<file path="src/rtl/freq_ratio_meter_pkg.sv">
// Shared types and constants for the frequency/duty meter.
package freq_meas_pkg;
  typedef enum logic {
    IDLE    = 1'b0,
    MEASURE = 1'b1
  } state_t;

  localparam int SYNC_DEPTH = 2;
  localparam int MIN_PERIOD = 2;
endpackage

</file>
<file path="src/rtl/freq_ratio_meter_if.sv">
// Control and result bundle between the meter and its user.
interface freq_ratio_meter_if #(
  parameter int CNT_W = 8
);
  logic             en;
  logic             sig_in;
  logic [CNT_W-1:0] period;
  logic [CNT_W-1:0] high_time;
  logic             meas_valid;
  logic             locked;
  logic             overflow;

  modport master (
    output en, sig_in,
    input  period, high_time, meas_valid, locked, overflow
  );

  modport slave (
    input  en, sig_in,
    output period, high_time, meas_valid, locked, overflow
  );
endinterface

</file>
<file path="src/rtl/freq_ratio_meter_sync_rise_det.sv">
// Brings the asynchronous input into clk and flags its rising edge.
module sync_rise_det
  import freq_meas_pkg::*;
(
  input  logic clk,
  input  logic rst,
  input  logic d,
  output logic s2,
  output logic rise
);
  logic [SYNC_DEPTH-1:0] sync_q, sync_d;
  logic                  s3_q, s3_d;

  always_comb begin
    sync_d = {sync_q[SYNC_DEPTH-2:0], d};
    s3_d   = sync_q[SYNC_DEPTH-1];
  end

  always_ff @(posedge clk) begin
    if (rst) begin
      sync_q <= '0;
      s3_q   <= 1'b0;
    end else begin
      sync_q <= sync_d;
      s3_q   <= s3_d;
    end
  end

  assign s2   = sync_q[SYNC_DEPTH-1];
  assign rise = s2 & ~s3_q;
endmodule

</file>
<file path="src/rtl/freq_ratio_meter.sv">
// Measures period and high time of a slow input in clk cycles and flags lock.
// state   | meaning
// IDLE    | waiting for an arming rise (or disabled / after overflow)
// MEASURE | counting cycles since the last rise
module freq_ratio_meter
  import freq_meas_pkg::*;
#(
  parameter int CNT_W    = 8,
  parameter int LOCK_CNT = 4
) (
  input  logic             clk,
  input  logic             rst,
  freq_ratio_meter_if.slave bus
);
  localparam int MATCH_W = $clog2(LOCK_CNT + 1);
  localparam logic [CNT_W-1:0]   CNT_ONE    = CNT_W'(1);
  localparam logic [CNT_W-1:0]   CNT_MAX    = '1;
  localparam logic [MATCH_W-1:0] MATCH_ONE  = MATCH_W'(1);
  localparam logic [MATCH_W-1:0] MATCH_FULL = MATCH_W'(LOCK_CNT);

  logic s2, rise;

  state_t             state_q, state_d;
  logic [CNT_W-1:0]   cnt_q, cnt_d, hcnt_q, hcnt_d;
  logic [CNT_W-1:0]   period_q, period_d, high_time_q, high_time_d;
  logic [MATCH_W-1:0] match_q, match_d, match_nxt;
  logic               meas_valid_q, meas_valid_d;
  logic               locked_q, locked_d, overflow_q, overflow_d;

  sync_rise_det u_sync (
    .clk  (clk),
    .rst  (rst),
    .d    (bus.sig_in),
    .s2   (s2),
    .rise (rise)
  );

  always_comb begin
    state_d      = state_q;
    cnt_d        = cnt_q;
    hcnt_d       = hcnt_q;
    period_d     = period_q;
    high_time_d  = high_time_q;
    match_d      = match_q;
    match_nxt    = '0;
    meas_valid_d = 1'b0;
    locked_d     = locked_q;
    overflow_d   = overflow_q;

    if (!bus.en) begin
      state_d  = IDLE;
      locked_d = 1'b0;
      match_d  = '0;
    end else begin
      case (state_q)
        IDLE: begin
          if (rise) begin
            state_d = MEASURE;
            cnt_d   = CNT_ONE;
            hcnt_d  = CNT_ONE;
          end
        end
        MEASURE: begin
          // A rise beats saturation: the count is still a valid period.
          if (rise) begin
            period_d     = cnt_q;
            high_time_d  = hcnt_q;
            meas_valid_d = 1'b1;
            overflow_d   = 1'b0;
            cnt_d        = CNT_ONE;
            hcnt_d       = CNT_ONE;
            if (match_q == '0)
              match_nxt = MATCH_ONE;
            else if (cnt_q == period_q)
              match_nxt = (match_q == MATCH_FULL) ? match_q : match_q + MATCH_ONE;
            else
              match_nxt = MATCH_ONE;
            match_d  = match_nxt;
            locked_d = (match_nxt == MATCH_FULL);
          end else if (cnt_q == CNT_MAX) begin
            overflow_d = 1'b1;
            locked_d   = 1'b0;
            match_d    = '0;
            state_d    = IDLE;
          end else begin
            cnt_d = cnt_q + CNT_ONE;
            if (s2) hcnt_d = hcnt_q + CNT_ONE;
          end
        end
        default: state_d = IDLE;
      endcase
    end
  end

  always_ff @(posedge clk) begin
    if (rst) begin
      state_q      <= IDLE;
      cnt_q        <= '0;
      hcnt_q       <= '0;
      period_q     <= '0;
      high_time_q  <= '0;
      match_q      <= '0;
      meas_valid_q <= 1'b0;
      locked_q     <= 1'b0;
      overflow_q   <= 1'b0;
    end else begin
      state_q      <= state_d;
      cnt_q        <= cnt_d;
      hcnt_q       <= hcnt_d;
      period_q     <= period_d;
      high_time_q  <= high_time_d;
      match_q      <= match_d;
      meas_valid_q <= meas_valid_d;
      locked_q     <= locked_d;
      overflow_q   <= overflow_d;
    end
  end

  assign bus.period     = period_q;
  assign bus.high_time  = high_time_q;
  assign bus.meas_valid = meas_valid_q;
  assign bus.locked     = locked_q;
  assign bus.overflow   = overflow_q;
endmodule

</file>
<file path="src/flat_wrapper.sv">
// flat-port wrapper written by rule: the top's interface ports become plain ports
module freq_ratio_meter_flat import freq_meas_pkg::*;
#(
  parameter int CNT_W    = 8,
  parameter int LOCK_CNT = 4
)
  (clk, rst, bus_en, bus_sig_in, bus_period, bus_high_time, bus_meas_valid, bus_locked, bus_overflow);
  freq_ratio_meter_if #(.CNT_W(CNT_W)) bus_i ();
  input  logic clk;
  input  logic rst;
  input wire logic [$bits(bus_i.en)-1:0] bus_en;
  input wire logic [$bits(bus_i.sig_in)-1:0] bus_sig_in;
  output wire logic [$bits(bus_i.period)-1:0] bus_period;
  output wire logic [$bits(bus_i.high_time)-1:0] bus_high_time;
  output wire logic [$bits(bus_i.meas_valid)-1:0] bus_meas_valid;
  output wire logic [$bits(bus_i.locked)-1:0] bus_locked;
  output wire logic [$bits(bus_i.overflow)-1:0] bus_overflow;
  assign bus_i.en = bus_en;
  assign bus_i.sig_in = bus_sig_in;
  assign bus_period = bus_i.period;
  assign bus_high_time = bus_i.high_time;
  assign bus_meas_valid = bus_i.meas_valid;
  assign bus_locked = bus_i.locked;
  assign bus_overflow = bus_i.overflow;
  freq_ratio_meter #(.CNT_W(CNT_W), .LOCK_CNT(LOCK_CNT)) u_core (.clk(clk), .rst(rst), .bus(bus_i));
endmodule
</file>
<file path="config.mk">
export PLATFORM = ihp-sg13g2
export DESIGN_NAME = freq_ratio_meter_flat
export DESIGN_NICKNAME = d
export VERILOG_FILES = /design/src/rtl/freq_ratio_meter_pkg.sv /design/src/rtl/freq_ratio_meter_if.sv /design/src/rtl/freq_ratio_meter_sync_rise_det.sv /design/src/rtl/freq_ratio_meter.sv /design/src/flat_wrapper.sv
export SDC_FILE = /design/constraint.sdc
export NUM_CORES = 1
export LEC_CHECK = 0
export ABC_AREA = 1
export BUFFER_PORTS_ARGS = -buffer_cell sg13g2_buf_1
export CORE_UTILIZATION = 58
export CTS_BUF_LIST = sg13g2_buf_16
export DETAILED_ROUTE_END_ITERATION = 10
export PLACE_DENSITY = 0.81
export SYNTH_ARGS = -nofsm -noshare
export SYNTH_HDL_FRONTEND = slang
export SYNTH_HIERARCHICAL = 1
export SYNTH_SLANG_ARGS = --single-unit
</file>
<file path="constraint.sdc">
create_clock -name clk -period 1.35 [get_ports clk]
set_input_delay 0.27 -clock clk [delete_from_list [all_inputs] [get_ports clk]]
set_output_delay 0.27 -clock clk [all_outputs]
set_load 0.005 [all_outputs]
</file>
-- Word level (Yosys, flattened, before mapping)
Index checks and enable logic that the tools add are counted.
- add/subtract/negate cells: 3
- equality and inequality tests: 7
- multiplexer cells: 24
- bitwise logic cells: 4
- reductions and logical operators: 9
- operators with widths (operator ; number):
    2-to-1 mux 8 bit ; 6
    case mux 8 bit (2 select lines) ; 2
    2-to-1 mux 3 bit ; 8
    adder 8 x 1 -> 8 bit (second input constant) ; 2
    AND reduction 3 bit ; 3
    == test 8 bit ; 1
    == test 8 bit (second input constant) ; 1
    2-to-1 mux 1 bit ; 7
    == test 3 bit (second input constant) ; 2
    != test 3 x 2 -> 1 bit (second input constant) ; 2
    AND reduction 4 bit ; 1
    adder 3 x 1 -> 3 bit (second input constant) ; 1
    logical NOT 3 bit ; 1
    NOT 1 bit ; 3
    OR reduction 3 bit ; 1
    != test 2 x 1 -> 1 bit (second input constant) ; 1
    case mux 1 bit (2 select lines) ; 1
    AND reduction 2 bit ; 1
    nonzero test 2 bit ; 1
    OR reduction 2 bit ; 1
    AND 1 bit ; 1
- bits in registers: 42
- input bits: 4
- output and inout bits: 19
- word-level logic and storage cells: 58

-- Longest topological paths before layout
Gate-level depths: netlist of the first run.
- depth in word-level cells: 9
- mapped depth: 9
- mapped depth without buffers: 9

-- Modules after synthesis
Netlist of the first run, hierarchy kept.
- modules (own cells, without submodules) (module ; instances ; cells each ; area an instance (µm²)):
    freq_ratio_meter ; 1 ; 235 ; 3527.1
    sync_rise_det ; 1 ; 11 ; 223.2

-- Worst setup path before layout of the first run
Ideal clock, no wire load.
- path kind: register to register
- start point: register u_core.u_sync.sync_q[1]
- end point: register u_core.high_time_q[0] (netlist: u_core/bus.high_time[0])
- setup time: 0.130 ns
- arrival time: 0.936 ns
- slack: 0.284 ns
- stages on the path, launching flop included: 10
- cells stage by stage: dfrbpq_1 > inv_4 > nor2_2 > nand2_2 > nor2_1 > inv_1 > nor2_2 > inv_1 > buf_1 > o21ai_1
- longest elaborated chain between the ends: 2
- ends and longest elaborated chain (item ; line ; RTL):
    start: declaration ; freq_ratio_meter_sync_rise_det.sv:11 ; logic [SYNC_DEPTH-1:0] sync_q, sync_d;
    start signal: assignment ; freq_ratio_meter_sync_rise_det.sv:24 ; sync_q <= sync_d;
    AND 1 bit ; freq_ratio_meter_sync_rise_det.sv:30 ; assign rise = s2 & ~s3_q;
    named net u_core.rise ; freq_ratio_meter.sv:21 ; logic s2, rise;
    AND reduction 3 bit (no line) ; n/a ;
    end signal: assignment ; freq_ratio_meter.sv:111 ; high_time_q <= high_time_d;
    end: declaration ; freq_ratio_meter.sv:25 ; logic [CNT_W-1:0] period_q, period_d, high_time_q, high_time_d;
The timed path passes the listed nets, and every way through them passes these cells.
A chain may end at the register's enable or synchronous reset.

-- Worst setup path after layout of the first run
- start point: register u_core.cnt_q[1]
- end point: register u_core.cnt_q[1]
- longest elaborated chain between the ends: 4
- ends and longest elaborated chain (item ; line ; RTL):
    start: declaration ; freq_ratio_meter.sv:24 ; logic [CNT_W-1:0] cnt_q, cnt_d, hcnt_q, hcnt_d;
    start signal: assignment ; freq_ratio_meter.sv:108 ; cnt_q <= cnt_d;
    adder 8 x 1 -> 8 bit ; freq_ratio_meter.sv:86 ; cnt_d = cnt_q + CNT_ONE;
    2-to-1 mux 8 bit ; freq_ratio_meter.sv:80 ; end else if (cnt_q == CNT_MAX) begin
    2-to-1 mux 8 bit ; freq_ratio_meter.sv:65 ; if (rise) begin
    case mux 8 bit (2 select lines) ; freq_ratio_meter.sv:55 ; case (state_q)
Parallel ways exist; a longest one is shown, timed or not. The select of a mux whose other input is x is not followed.

==> summary.md, run 1 <==
| Metric | Value |
|---|---|
| # hold bufs at CTS | 0 |
| Hold Vio Cnt, Final | 0 |
| CP Launch Point | u_core/cnt_q[1] |
| Post-route setup slack | 0.127 ns |
| Status | complete, no violations |
| Setup TNS | 0 ns |
| Sequential share of the synthesized area | 54.9% |
| Crit-path max FO | 6 |
| Post-Syn Area | 0.00375 mm2 |
| Num rows | 20 |
| Pins over their slew limit | 0 |
| Max-fanout violation count | 0 |
| Clk buf depth | 2 |
| Fmax | 0.818 GHz |
| Share of cells above drive strength 1 | 7.21% |
| Compound-Gate Fraction of Synth Area | 11.1% |
| Total grt overflow | 0 |
| Worst VDD drop | 4.27 mV |
| Syn_area_per_cell | 15.2 um2 |
| Port bufs | 22 |
| Dpl ws | 0.0906 ns |
| Routed wire per std cell | 18.7 um |
| Hold Slack | 0.250 ns |
| Worst r2r dst | u_core/cnt_q[1] |
| TritonCTS Sinks | 42 |
| P_leak | 110 nW |
| Final Power | 3.16 mW |
| Worst R2R Start | u_core/cnt_q[1] |
| Data arrival, critical path | 1.26 ns |
| Tcrit/Tclk final | 90.6% |
| # H-tree levels | 3 |
| Synth top area cells | dfrbpq_1 55%, nand2_1 7.4%, o21ai_1 5.8% |
| Clock slew at reported path FFs | 0.02 ns |
| Initial DRC Count | 94 |
| Detailed Route WL | 6.24 mm |
| Antenna Cells | 0 |
| HP Class | in -> reg |
| Tmin final | 1.22 ns |
| Nets | 333 |
| R2r setup slk | 0.13 ns |
| IO Pins | 23 |
| Xor/xnor cell area share of the yosys netlist | 3.48% |
| CP Class | reg -> reg |
| Metal4 wire len | 196 um |
| Synthesized flop and latch total | 42 |
| # DRC | 0 |
| Core area | 0.00602 mm2 |
| Syn-to-layout area delta | 25.6% |
| Largest family of logic cells by synthesized area | simple AND/OR/NAND/NOR gates |
| Initial Util | 62.3% |
| Vias in the first global route | 1779 |
| Worst EP required | 1.39 ns |
| WL Metal3 | 2.55 mm |
| Clk root buf | buf_16 |
| Unrepaired setup endpoints after global routing | no |
| Post-Synthesis Cells | 246 |
| Commonest non-fill, non-tap cells in the layout | 42 x dfrbpq_1, 42 x tiehi, 39 x inv_1 |
| Simple logic cell fraction of the synthesized area | 23.9% |
| # Max-Cap Violations | 0 |
| Die X | 115 um |
| Startpoint types | flop |
| R2r worst-path depth | 8 |
| Latest clock arrival within the worst-skew pair | 0.16 ns |
| Metal2 wire length | 3.50 mm |
| Synth area leader | dfrbpq_1 |
| Distinct cells, synth | 25 |
| CP endpoint | u_core/cnt_q[1] |
| Chip height | 115 um |
| YS warnings | 5 |
| TritonRoute pass-1 iters | 4 |
| Final Wtd Congestion | 0.463 |
| DP Wirelength | 4.80 mm |
| CTS Buf Count | 9 |
| Vias | 1774 |
| Cell area power density | 671 mW/mm2 |
| Max_slew headroom | 89.3% |
| Clock skew | 0.00165 ns |
| Crit end category | flop |
| TAP cells | 0 |
| CTS tree | built |
| Routed Antenna Nets | 0 |
| Final Setup Violations | 0 |
| Synth top area share | 54.9% |
| Mux cell area share after synthesis | 0% |
| First-pass GRT wire length | 10.4 mm |
| GRT Overall Usage | 6.90% |
| Worst-margin pin slew | 0.268 ns |
| Largest net degree at the start of global routing | 9 |
| DR vias/cell | 5.33 |
| Initial antenna violation count | 0 |
| Die footprint | 0.0133 mm2 |
[cells in the mapped netlist, drive strengths merged]
cell type,number
nand4,1
nor2,31
nor3,3
o21ai,24
nor2b,3
nand3,22
tiehi,2
buf,4
a22oi,2
inv,36
xor2,1
nand2,42
nand2b,4
and2,1
dfrbpq,42
nand3b,1
a21oi,19
xnor2,8
[worst min path at each step]
stage	to	start	slack, ns	cells past startpoint
2_1_floorplan	u_core/u_sync/sync_q[1]	u_core/u_sync/sync_q[0]	0.24	2
3_3_place_gp	u_core/u_sync/sync_q[1]	u_core/u_sync/sync_q[0]	0.24	2
3_5_place_dp	u_core/u_sync/sync_q[1]	u_core/u_sync/sync_q[0]	0.25	2
4_1_cts	u_core/u_sync/sync_q[0]	bus_sig_in	0.24	3
5_1_grt	u_core/u_sync/sync_q[0]	bus_sig_in	0.25	3
6_report	u_core/u_sync/sync_q[0]	bus_sig_in	0.25	3
[cell type report]
class	count	area, um2
Timing Repair Buffer	36	261
Clock inverter	6	32.7
Inverter	36	205
Sequential cell	42	2060
Multi-Input combinational cell	162	1440
Tie cell	42	305
Clock buffer	9	408
Fill cell	262	1310
[critical path, cell delays in order, from the launching register on]
cell      delay (ns)
dfrbpq_1        0.18
nand2_2         0.08
nor2_2          0.13
nand3_1         0.18
nand2_2         0.11
nand2_2         0.13
buf_1           0.14
a21oi_1         0.10
nor3_1          0.05
[logic make-up after synthesis]
group	count (synthesis)
xor+xnor	9
compound gates	45
other cells	2
flops	42
simple gates	108
buf+inv	40
[stage by stage]
step / util (%) / instances / instance area, um2
floorplan: - / 286 / 4040
global placement: 70.8 / 317 / 4260
detailed placement: 70.8 / 317 / 4260
CTS: 78.1 / 332 / 4700
global route: 78.2 / 333 / 4710
finish: 78.2 / 333 / 4710
[sequential cells by signal (all words and copies together), names as in the netlist]
name	count
u_core/u_sync/s3_q	1
u_core/match_q	3
u_core/bus.meas_valid	1
u_core/bus.high_time	8
u_core/bus.period	8
u_core/u_sync/sync_q	2
u_core/state_q	1
u_core/cnt_q	8
u_core/hcnt_q	8
u_core/bus.overflow	1
u_core/bus.locked	1
[report_power, final]
part           switching, mW  internal, mW
Sequential           0.00411          1.70
Clock                  0.405         0.981
Combinational         0.0546        0.0167
Total                  0.464          2.70
[timing repair]
item,4_1_cts,5_1_grt
endpoints found under the hold margin,0,0
setup endpoints to repair,0,8
setup buffers,0,1
resized for setup,0,0
[layer usage]
metal   vias up  GRT usage, %  part of all wire (%)
Metal5        -             0                     0
Metal4        0             0                   3.1
Metal3       50          9.64                    41
Metal2      779          19.2                    56
Metal1      945             -                     -
(Power assumes the default switching activity.)
==> run 2, diff against run 1 <==
- CELL_PAD_IN_SITES_DETAIL_PLACEMENT: unset -> 2
- CELL_PAD_IN_SITES_GLOBAL_PLACEMENT: unset -> 2
- CORE_UTILIZATION: 58 -> 38
- PLACE_DENSITY: 0.81 -> unset
- PLACE_DENSITY_LB_ADDON: unset -> 0.1
- clock period: 1.35 -> 1.4 ns (I/O delays scaled with it)
==> run 2 against run 1 <==
Final cell count fell by 0.60%. Core utilization fell by 28 points. Register-to-register slack barely moved. Largest cell class unchanged.
==> summary.md, run 2 (same netlist as run 1, synthesis figures left out) <==
| Metric | Value |
|---|---|
| Post-route cell area | 0.00470 mm2 (-0.27%) |
| Final Power | 3.07 mW (-3.0%) |
| Syn-to-layout area delta | 25.3% |
| Metal2 wire length | 4.58 mm (+31%) |
| Die footprint | 0.0180 mm2 (+36%) |
| # hold bufs at CTS | 0 (unchanged) |
| Nets | 331 (-0.60%) |
| Worst EP required | 1.43 ns (+0.04 ns) |
| Post-CTS setup buffers | 0 (unchanged) |
| Core area | 0.00934 mm2 (+55%) |
| CTS tree | built |
| Share of cells above drive strength 1 | 7.55% (+0.35 points) |
| Worst r2r dst | u_core/cnt_q[6] |
| Chip height | 134 um (+16%) |
| Vias | 1701 (-4.1%) |
| Hold Slack | 0.252 ns (+0.00167 ns) |
| Crit end category | flop |
| Worst VDD drop | 8.27 mV (+94%) |
| Initial Util | 40.1% (-22 points) |
| Antenna Cells | 0 (unchanged) |
| Hold Vio Cnt, Final | 0 (unchanged) |
| CP Class | reg -> reg |
| Hold EP | u_core/u_sync/sync_q[1] |
| Fill count | 627 (+140%) |
| TritonRoute pass-1 iters | 4 (unchanged) |
| Worst hold stages | 2 (-1) |
| Worst R2R Start | u_core/cnt_q[1] |
| WL Metal3 | 3.07 mm (+21%) |
| Clock slew at reported path FFs | 0.02 ns (about the same) |
| Commonest non-fill, non-tap cells in the layout | 42 x dfrbpq_1, 42 x tiehi, 39 x inv_1 |
| Layout Utilization | 50.3% (-28 points) |
| # H-tree levels | 3 (unchanged) |
| Post_cts resized | 0 (unchanged) |
| Final Setup Violations | 0 (unchanged) |
| Area after DPL | 0.00426 mm2 (-0.13%) |
| DP Wirelength | 5.92 mm (+23%) |
| Largest net degree at the start of global routing | 9 (unchanged) |
| Startpoint types | flop |
| R2r worst-path depth | 9 (+1) |
| Clock skew | 0.00191 ns (+0.000265 ns) |
| HP Class | reg -> reg |
| # Max-Cap Violations | 0 (unchanged) |
| Tcrit/Tclk final | 91.6% (+1.1 points) |
| Max-fanout violation count | 0 (unchanged) |
| CTS Buf Count | 9 (unchanged) |
| Setup TNS | 0 ns (unchanged) |
| Fmax | 0.779 GHz (-4.7%) |
| Metal4 wire len | 108 um (-45%) |
| Max_slew headroom | 88.9% (-0.40 points) |
| Routed Antenna Nets | 0 (unchanged) |
| Latest clock arrival within the worst-skew pair | 0.16 ns (about the same) |
| Initial antenna violation count | 0 (unchanged) |
| GRT Overall Usage | 6.45% (-0.45 points) |
| # DRC | 0 (unchanged) |
| TritonCTS Sinks | 42 (unchanged) |
| Final Wtd Congestion | 0.464 (+0.30%) |
| Die X | 134 um (+16%) |
| Routed wire per std cell | 23.4 um (+25%) |
| Cell area power density | 653 mW/mm2 (-2.7%) |
| Status | complete, no violations |
| TAP cells | 0 (unchanged) |
| P_leak | 301 nW (+180%) |
| Area occupied by multi-input gates | 0.00144 mm2 (unchanged) |
| Clk buf depth | 2 (unchanged) |
| Detailed Route WL | 7.76 mm (+24%) |
| R2r setup slk | 0.12 ns (about the same) |
| Hold Path Origin | u_core/u_sync/sync_q[0] |
| Data arrival, critical path | 1.31 ns (+0.05 ns) |
| Tmin final | 1.28 ns (+0.0600 ns) |
| FF/Latch Area | 0.00206 mm2 (unchanged) |
| Vias in the first global route | 1993 (+12%) |
| Pins over their slew limit | 0 (unchanged) |
| Clk root buf | buf_16 |
| Unrepaired setup endpoints after global routing | no |
| Total grt overflow | 0 (unchanged) |
| Initial DRC Count | 65 (-31%) |
| Num rows | 25 (+25%) |
| Crit-path max FO | 7 (+1) |
| Worst-margin pin slew | 0.278 ns (+0.00998 ns) |
| Port bufs | 22 (unchanged) |
| IO Pins | 23 (unchanged) |
| DR vias/cell | 5.14 (-3.5%) |
| First-pass GRT wire length | 12.5 mm (+20%) |
==> run 2: worst max-delay path by stage <==
stage	to	startpoint	slack (ns)	depth (start not counted)
final	u_core/cnt_q[6]	u_core/cnt_q[1]	0.12	9
after global routing	u_core/cnt_q[3]	u_core/cnt_q[1]	0.003	9
after CTS	u_core/cnt_q[6]	u_core/cnt_q[1]	0.12	9
after detailed placement	u_core/cnt_q[6]	u_core/cnt_q[1]	0.13	9
after global placement	u_core/match_q[1]	bus_en	0.21	8
after floorplan	u_core/bus.high_time[0]	u_core/u_sync/sync_q[1]	0.33	9
==> run 2: cell type report <==
type	instances	area share, %
clock buffers	9	8.69
clock inverters	6	0.695
inverters	36	4.36
multi-input cells	162	30.7
flip-flops and latches	42	43.8
tie cells	42	6.49
repair buffers	34	5.29
==> run 2: metal layers <==
metal | share of wire, % | track usage (%)
Metal5 | 0 | 0
Metal3 | 40 | 9.24
Metal2 | 59 | 17.6
Metal4 | 1.4 | 0
==> run 2: metrics by stage <==
stage	std cells	setup slack, ns
detailed placement	316	0.129
CTS	331	0.121
global route	331	0.00290
finish	331	0.117
floorplan	286	0.334
global placement	316	0.209
==> run 2: power by group <==
group	switching [mW]	total [mW]	internal, mW
Combinational	0.0550	0.0710	0.0159
Clock	0.407	1.35	0.946
Sequential	0.00382	1.64	1.64
==> run 2: critical path, stage by stage (launching register included) <==
cell	delay [ns]
dfrbpq_1	0.23
nand2_2	0.10
nor2_2	0.12
nand3_1	0.17
nand2_2	0.11
nand2_2	0.09
buf_2	0.13
nand3_1	0.06
nand2_1	0.06
a21oi_1	0.09
==> run 3, diff against run 2 <==
- CORE_MARGIN: unset -> 25
- CTS_BUF_LIST: sg13g2_buf_16 -> unset
==> run 3 against run 2 <==
Worst setup slack better by 0.026 ns. Sequential cell count unchanged. Cell area fell by 5.4%. Highest routed layer unchanged. Final cell count up 0.91%. Clock skew is 0.0076 ns higher. Routed wire length rose by 1.8%. Register-to-register slack improved by 0.03 ns.
==> summary.md, run 3 (same netlist as run 1, synthesis figures left out) <==
| Metric | Value |
|---|---|
| Metal3 Use GR | 7.59% (-1.6 points) |
| Worst EP required | 1.51 ns (+0.08 ns) |
| # H-tree levels | 3 (unchanged) |
| Largest net degree at the start of global routing | 9 (unchanged) |
| Total grt overflow | 0 (unchanged) |
| Max-fanout violation count | 0 (unchanged) |
| Commonest non-fill, non-tap cells in the layout | 42 x dfrbpq_1, 42 x tiehi, 39 x inv_1 |
| IO Pins | 23 (unchanged) |
| CTS Buf Count | 9 (unchanged) |
| Data arrival, critical path | 1.36 ns (+0.05 ns) |
| Tmin final | 1.26 ns (-0.0255 ns) |
| GR Util Metal2 | 14.3% (-3.3 points) |
| Worst VDD drop | 7.32 mV (-11%) |
| Post-route setup slack | 0.143 ns (+0.0255 ns) |
| DR vias/cell | 5.22 (+1.6%) |
| TAP cells | 0 (unchanged) |
| Setup TNS | 0 ns (unchanged) |
| Crit end category | flop |
| # DRC | 0 (unchanged) |
| Max_slew headroom | 87.3% (-1.6 points) |
| CTS tree | built |
| Worst-margin pin slew | 0.319 ns (+0.0407 ns) |
| Routed Antenna Nets | 0 (unchanged) |
| Unrepaired setup endpoints after global routing | no |
| Vias in the first global route | 1953 (-2.0%) |
| Hold Vio Cnt, Final | 0 (unchanged) |
| Vias | 1744 (+2.5%) |
| Initial antenna violation count | 0 (unchanged) |
| P_leak | 307 nW (+1.9%) |
| Fmax | 0.795 GHz (+2.0%) |
| Initial DRC Count | 68 (+4.6%) |
| Chip height | 149 um (+11%) |
| Port bufs | 22 (unchanged) |
| GR peak layer | Metal2 |
| GRT Overall Usage | 5.27% (-1.2 points) |
| Latest clock arrival within the worst-skew pair | 0.24 ns (+0.08 ns) |
| Status | complete, no violations |
| Share of cells above drive strength 1 | 7.78% (+0.23 points) |
| Startpoint types | flop |
| CP Class | reg -> reg |
| Detailed Route WL | 7.90 mm (+1.8%) |
| Num rows | 25 (unchanged) |
| Antenna Cells | 0 (unchanged) |
| Cell area power density | 507 mW/mm2 (-22%) |
| Final Setup Violations | 0 (unchanged) |
| # Max-Cap Violations | 0 (unchanged) |
| Syn-to-layout area delta | 18.5% |
| Die X | 149 um (+11%) |
| Clk buf depth | 2 (unchanged) |
| Metal4 GRT Util | 0% (unchanged) |
| Final Wtd Congestion | 0.476 (+2.4%) |
| TritonCTS Sinks | 42 (unchanged) |
| Die footprint | 0.0223 mm2 (+24%) |
| Crit-path max FO | 7 (unchanged) |
| Post-Layout Cell Count | 334 (+0.91%) |
| Initial Util | 40.1% (unchanged) |
| Clock skew | 0.00956 ns (+0.00765 ns) |
| HP Class | in -> reg |
| DP Wirelength | 6.26 mm (+5.8%) |
| Dpl ws | 0.0915 ns (-0.0378 ns) |
| Final Power | 2.25 mW (-27%) |
| Routed wire per std cell | 23.6 um (+0.86%) |
| Pins over their slew limit | 0 (unchanged) |
| Placed insts | 316 (unchanged) |
| Core area | 0.00934 mm2 (unchanged) |
| Clock slew at reported path FFs | 0.05 ns (+0.03 ns) |
| Clk root buf | buf_4 |
| TritonRoute pass-1 iters | 4 (unchanged) |
| First-pass GRT wire length | 12.8 mm (+2.8%) |
| Nets | 334 (+0.91%) |
| Tcrit/Tclk final | 89.8% (-1.8 points) |
==> run 3: cell types whose count changed in the layout (fill, tap and decap cells not counted), sizes merged <==
cell	previous run	this run
buf	43	46
==> run 3: layout make-up <==
cell class | count | area, um2
Tie cell | 42 | 305
Clock inverter | 6 | 32.7
Multi-Input combinational cell | 162 | 1440
Clock buffer | 9 | 131
Sequential cell | 42 | 2060
Inverter | 36 | 205
Fill cell | 645 | 4900
Timing Repair Buffer | 37 | 272
==> run 3: worst paths after layout <==
| path | startpoint | to | slack (ns) | cells after the start |
|---|---|---|---|---|
| setup / recovery | u_core/cnt_q[1] | u_core/cnt_q[3] | 0.14 | 9 |
| hold / removal | bus_sig_in | u_core/u_sync/sync_q[0] | 0.19 | 3 |
| setup reg to reg | u_core/cnt_q[1] | u_core/cnt_q[3] | 0.14 | 9 |
| hold reg to reg | u_core/u_sync/sync_q[0] | u_core/u_sync/sync_q[1] | 0.26 | 2 |
==> run 3: timing repair <==
action                     4_1_cts  5_1_grt
setup endpoints to repair        0        5
hold endpoints to repair         0        0
hold buffers                     0        0
setup buffers                    0        3
gates resized for setup          0        0
==> run 3: critical path, cell delays in order (launching register included) <==
cell and delay, ns:
dfrbpq_1 0.23, nand2_2 0.10, nor2_2 0.09, nand3_1 0.15, nand2_2 0.11, nand2_2 0.10
buf_2 0.13, nand3_1 0.07, nand2_1 0.06, nor2_1 0.07
==> run 3: metrics by stage <==
stage                     area, um2  utilization, %  hold WS (ns)
after floorplan                4040               -         0.240
after global placement         4260            45.6         0.240
after detailed placement       4260            45.6         0.252
after CTS                      4420            47.3         0.188
after global routing           4450            47.6         0.168
final                          4450            47.6         0.195
==> run 3: report_power, final <==
group / switching (mW) / total, mW / internal, mW
Sequential: 0.00414 / 1.63 / 1.63
Combinational: 0.0553 / 0.0712 / 0.0159
Clock: 0.298 / 0.548 / 0.249
==> run 3: per-layer routing <==
| metal | up-vias | part of all wire (%) | wire length (um) |
|---|---|---|---|
| Metal1 | 953 | - | - |
| Metal2 | 781 | 58 | 4620 |
| Metal3 | 10 | 41 | 3220 |
| Metal4 | 0 | 0.81 | 64 |
| Metal5 | - | 0 | 0 |
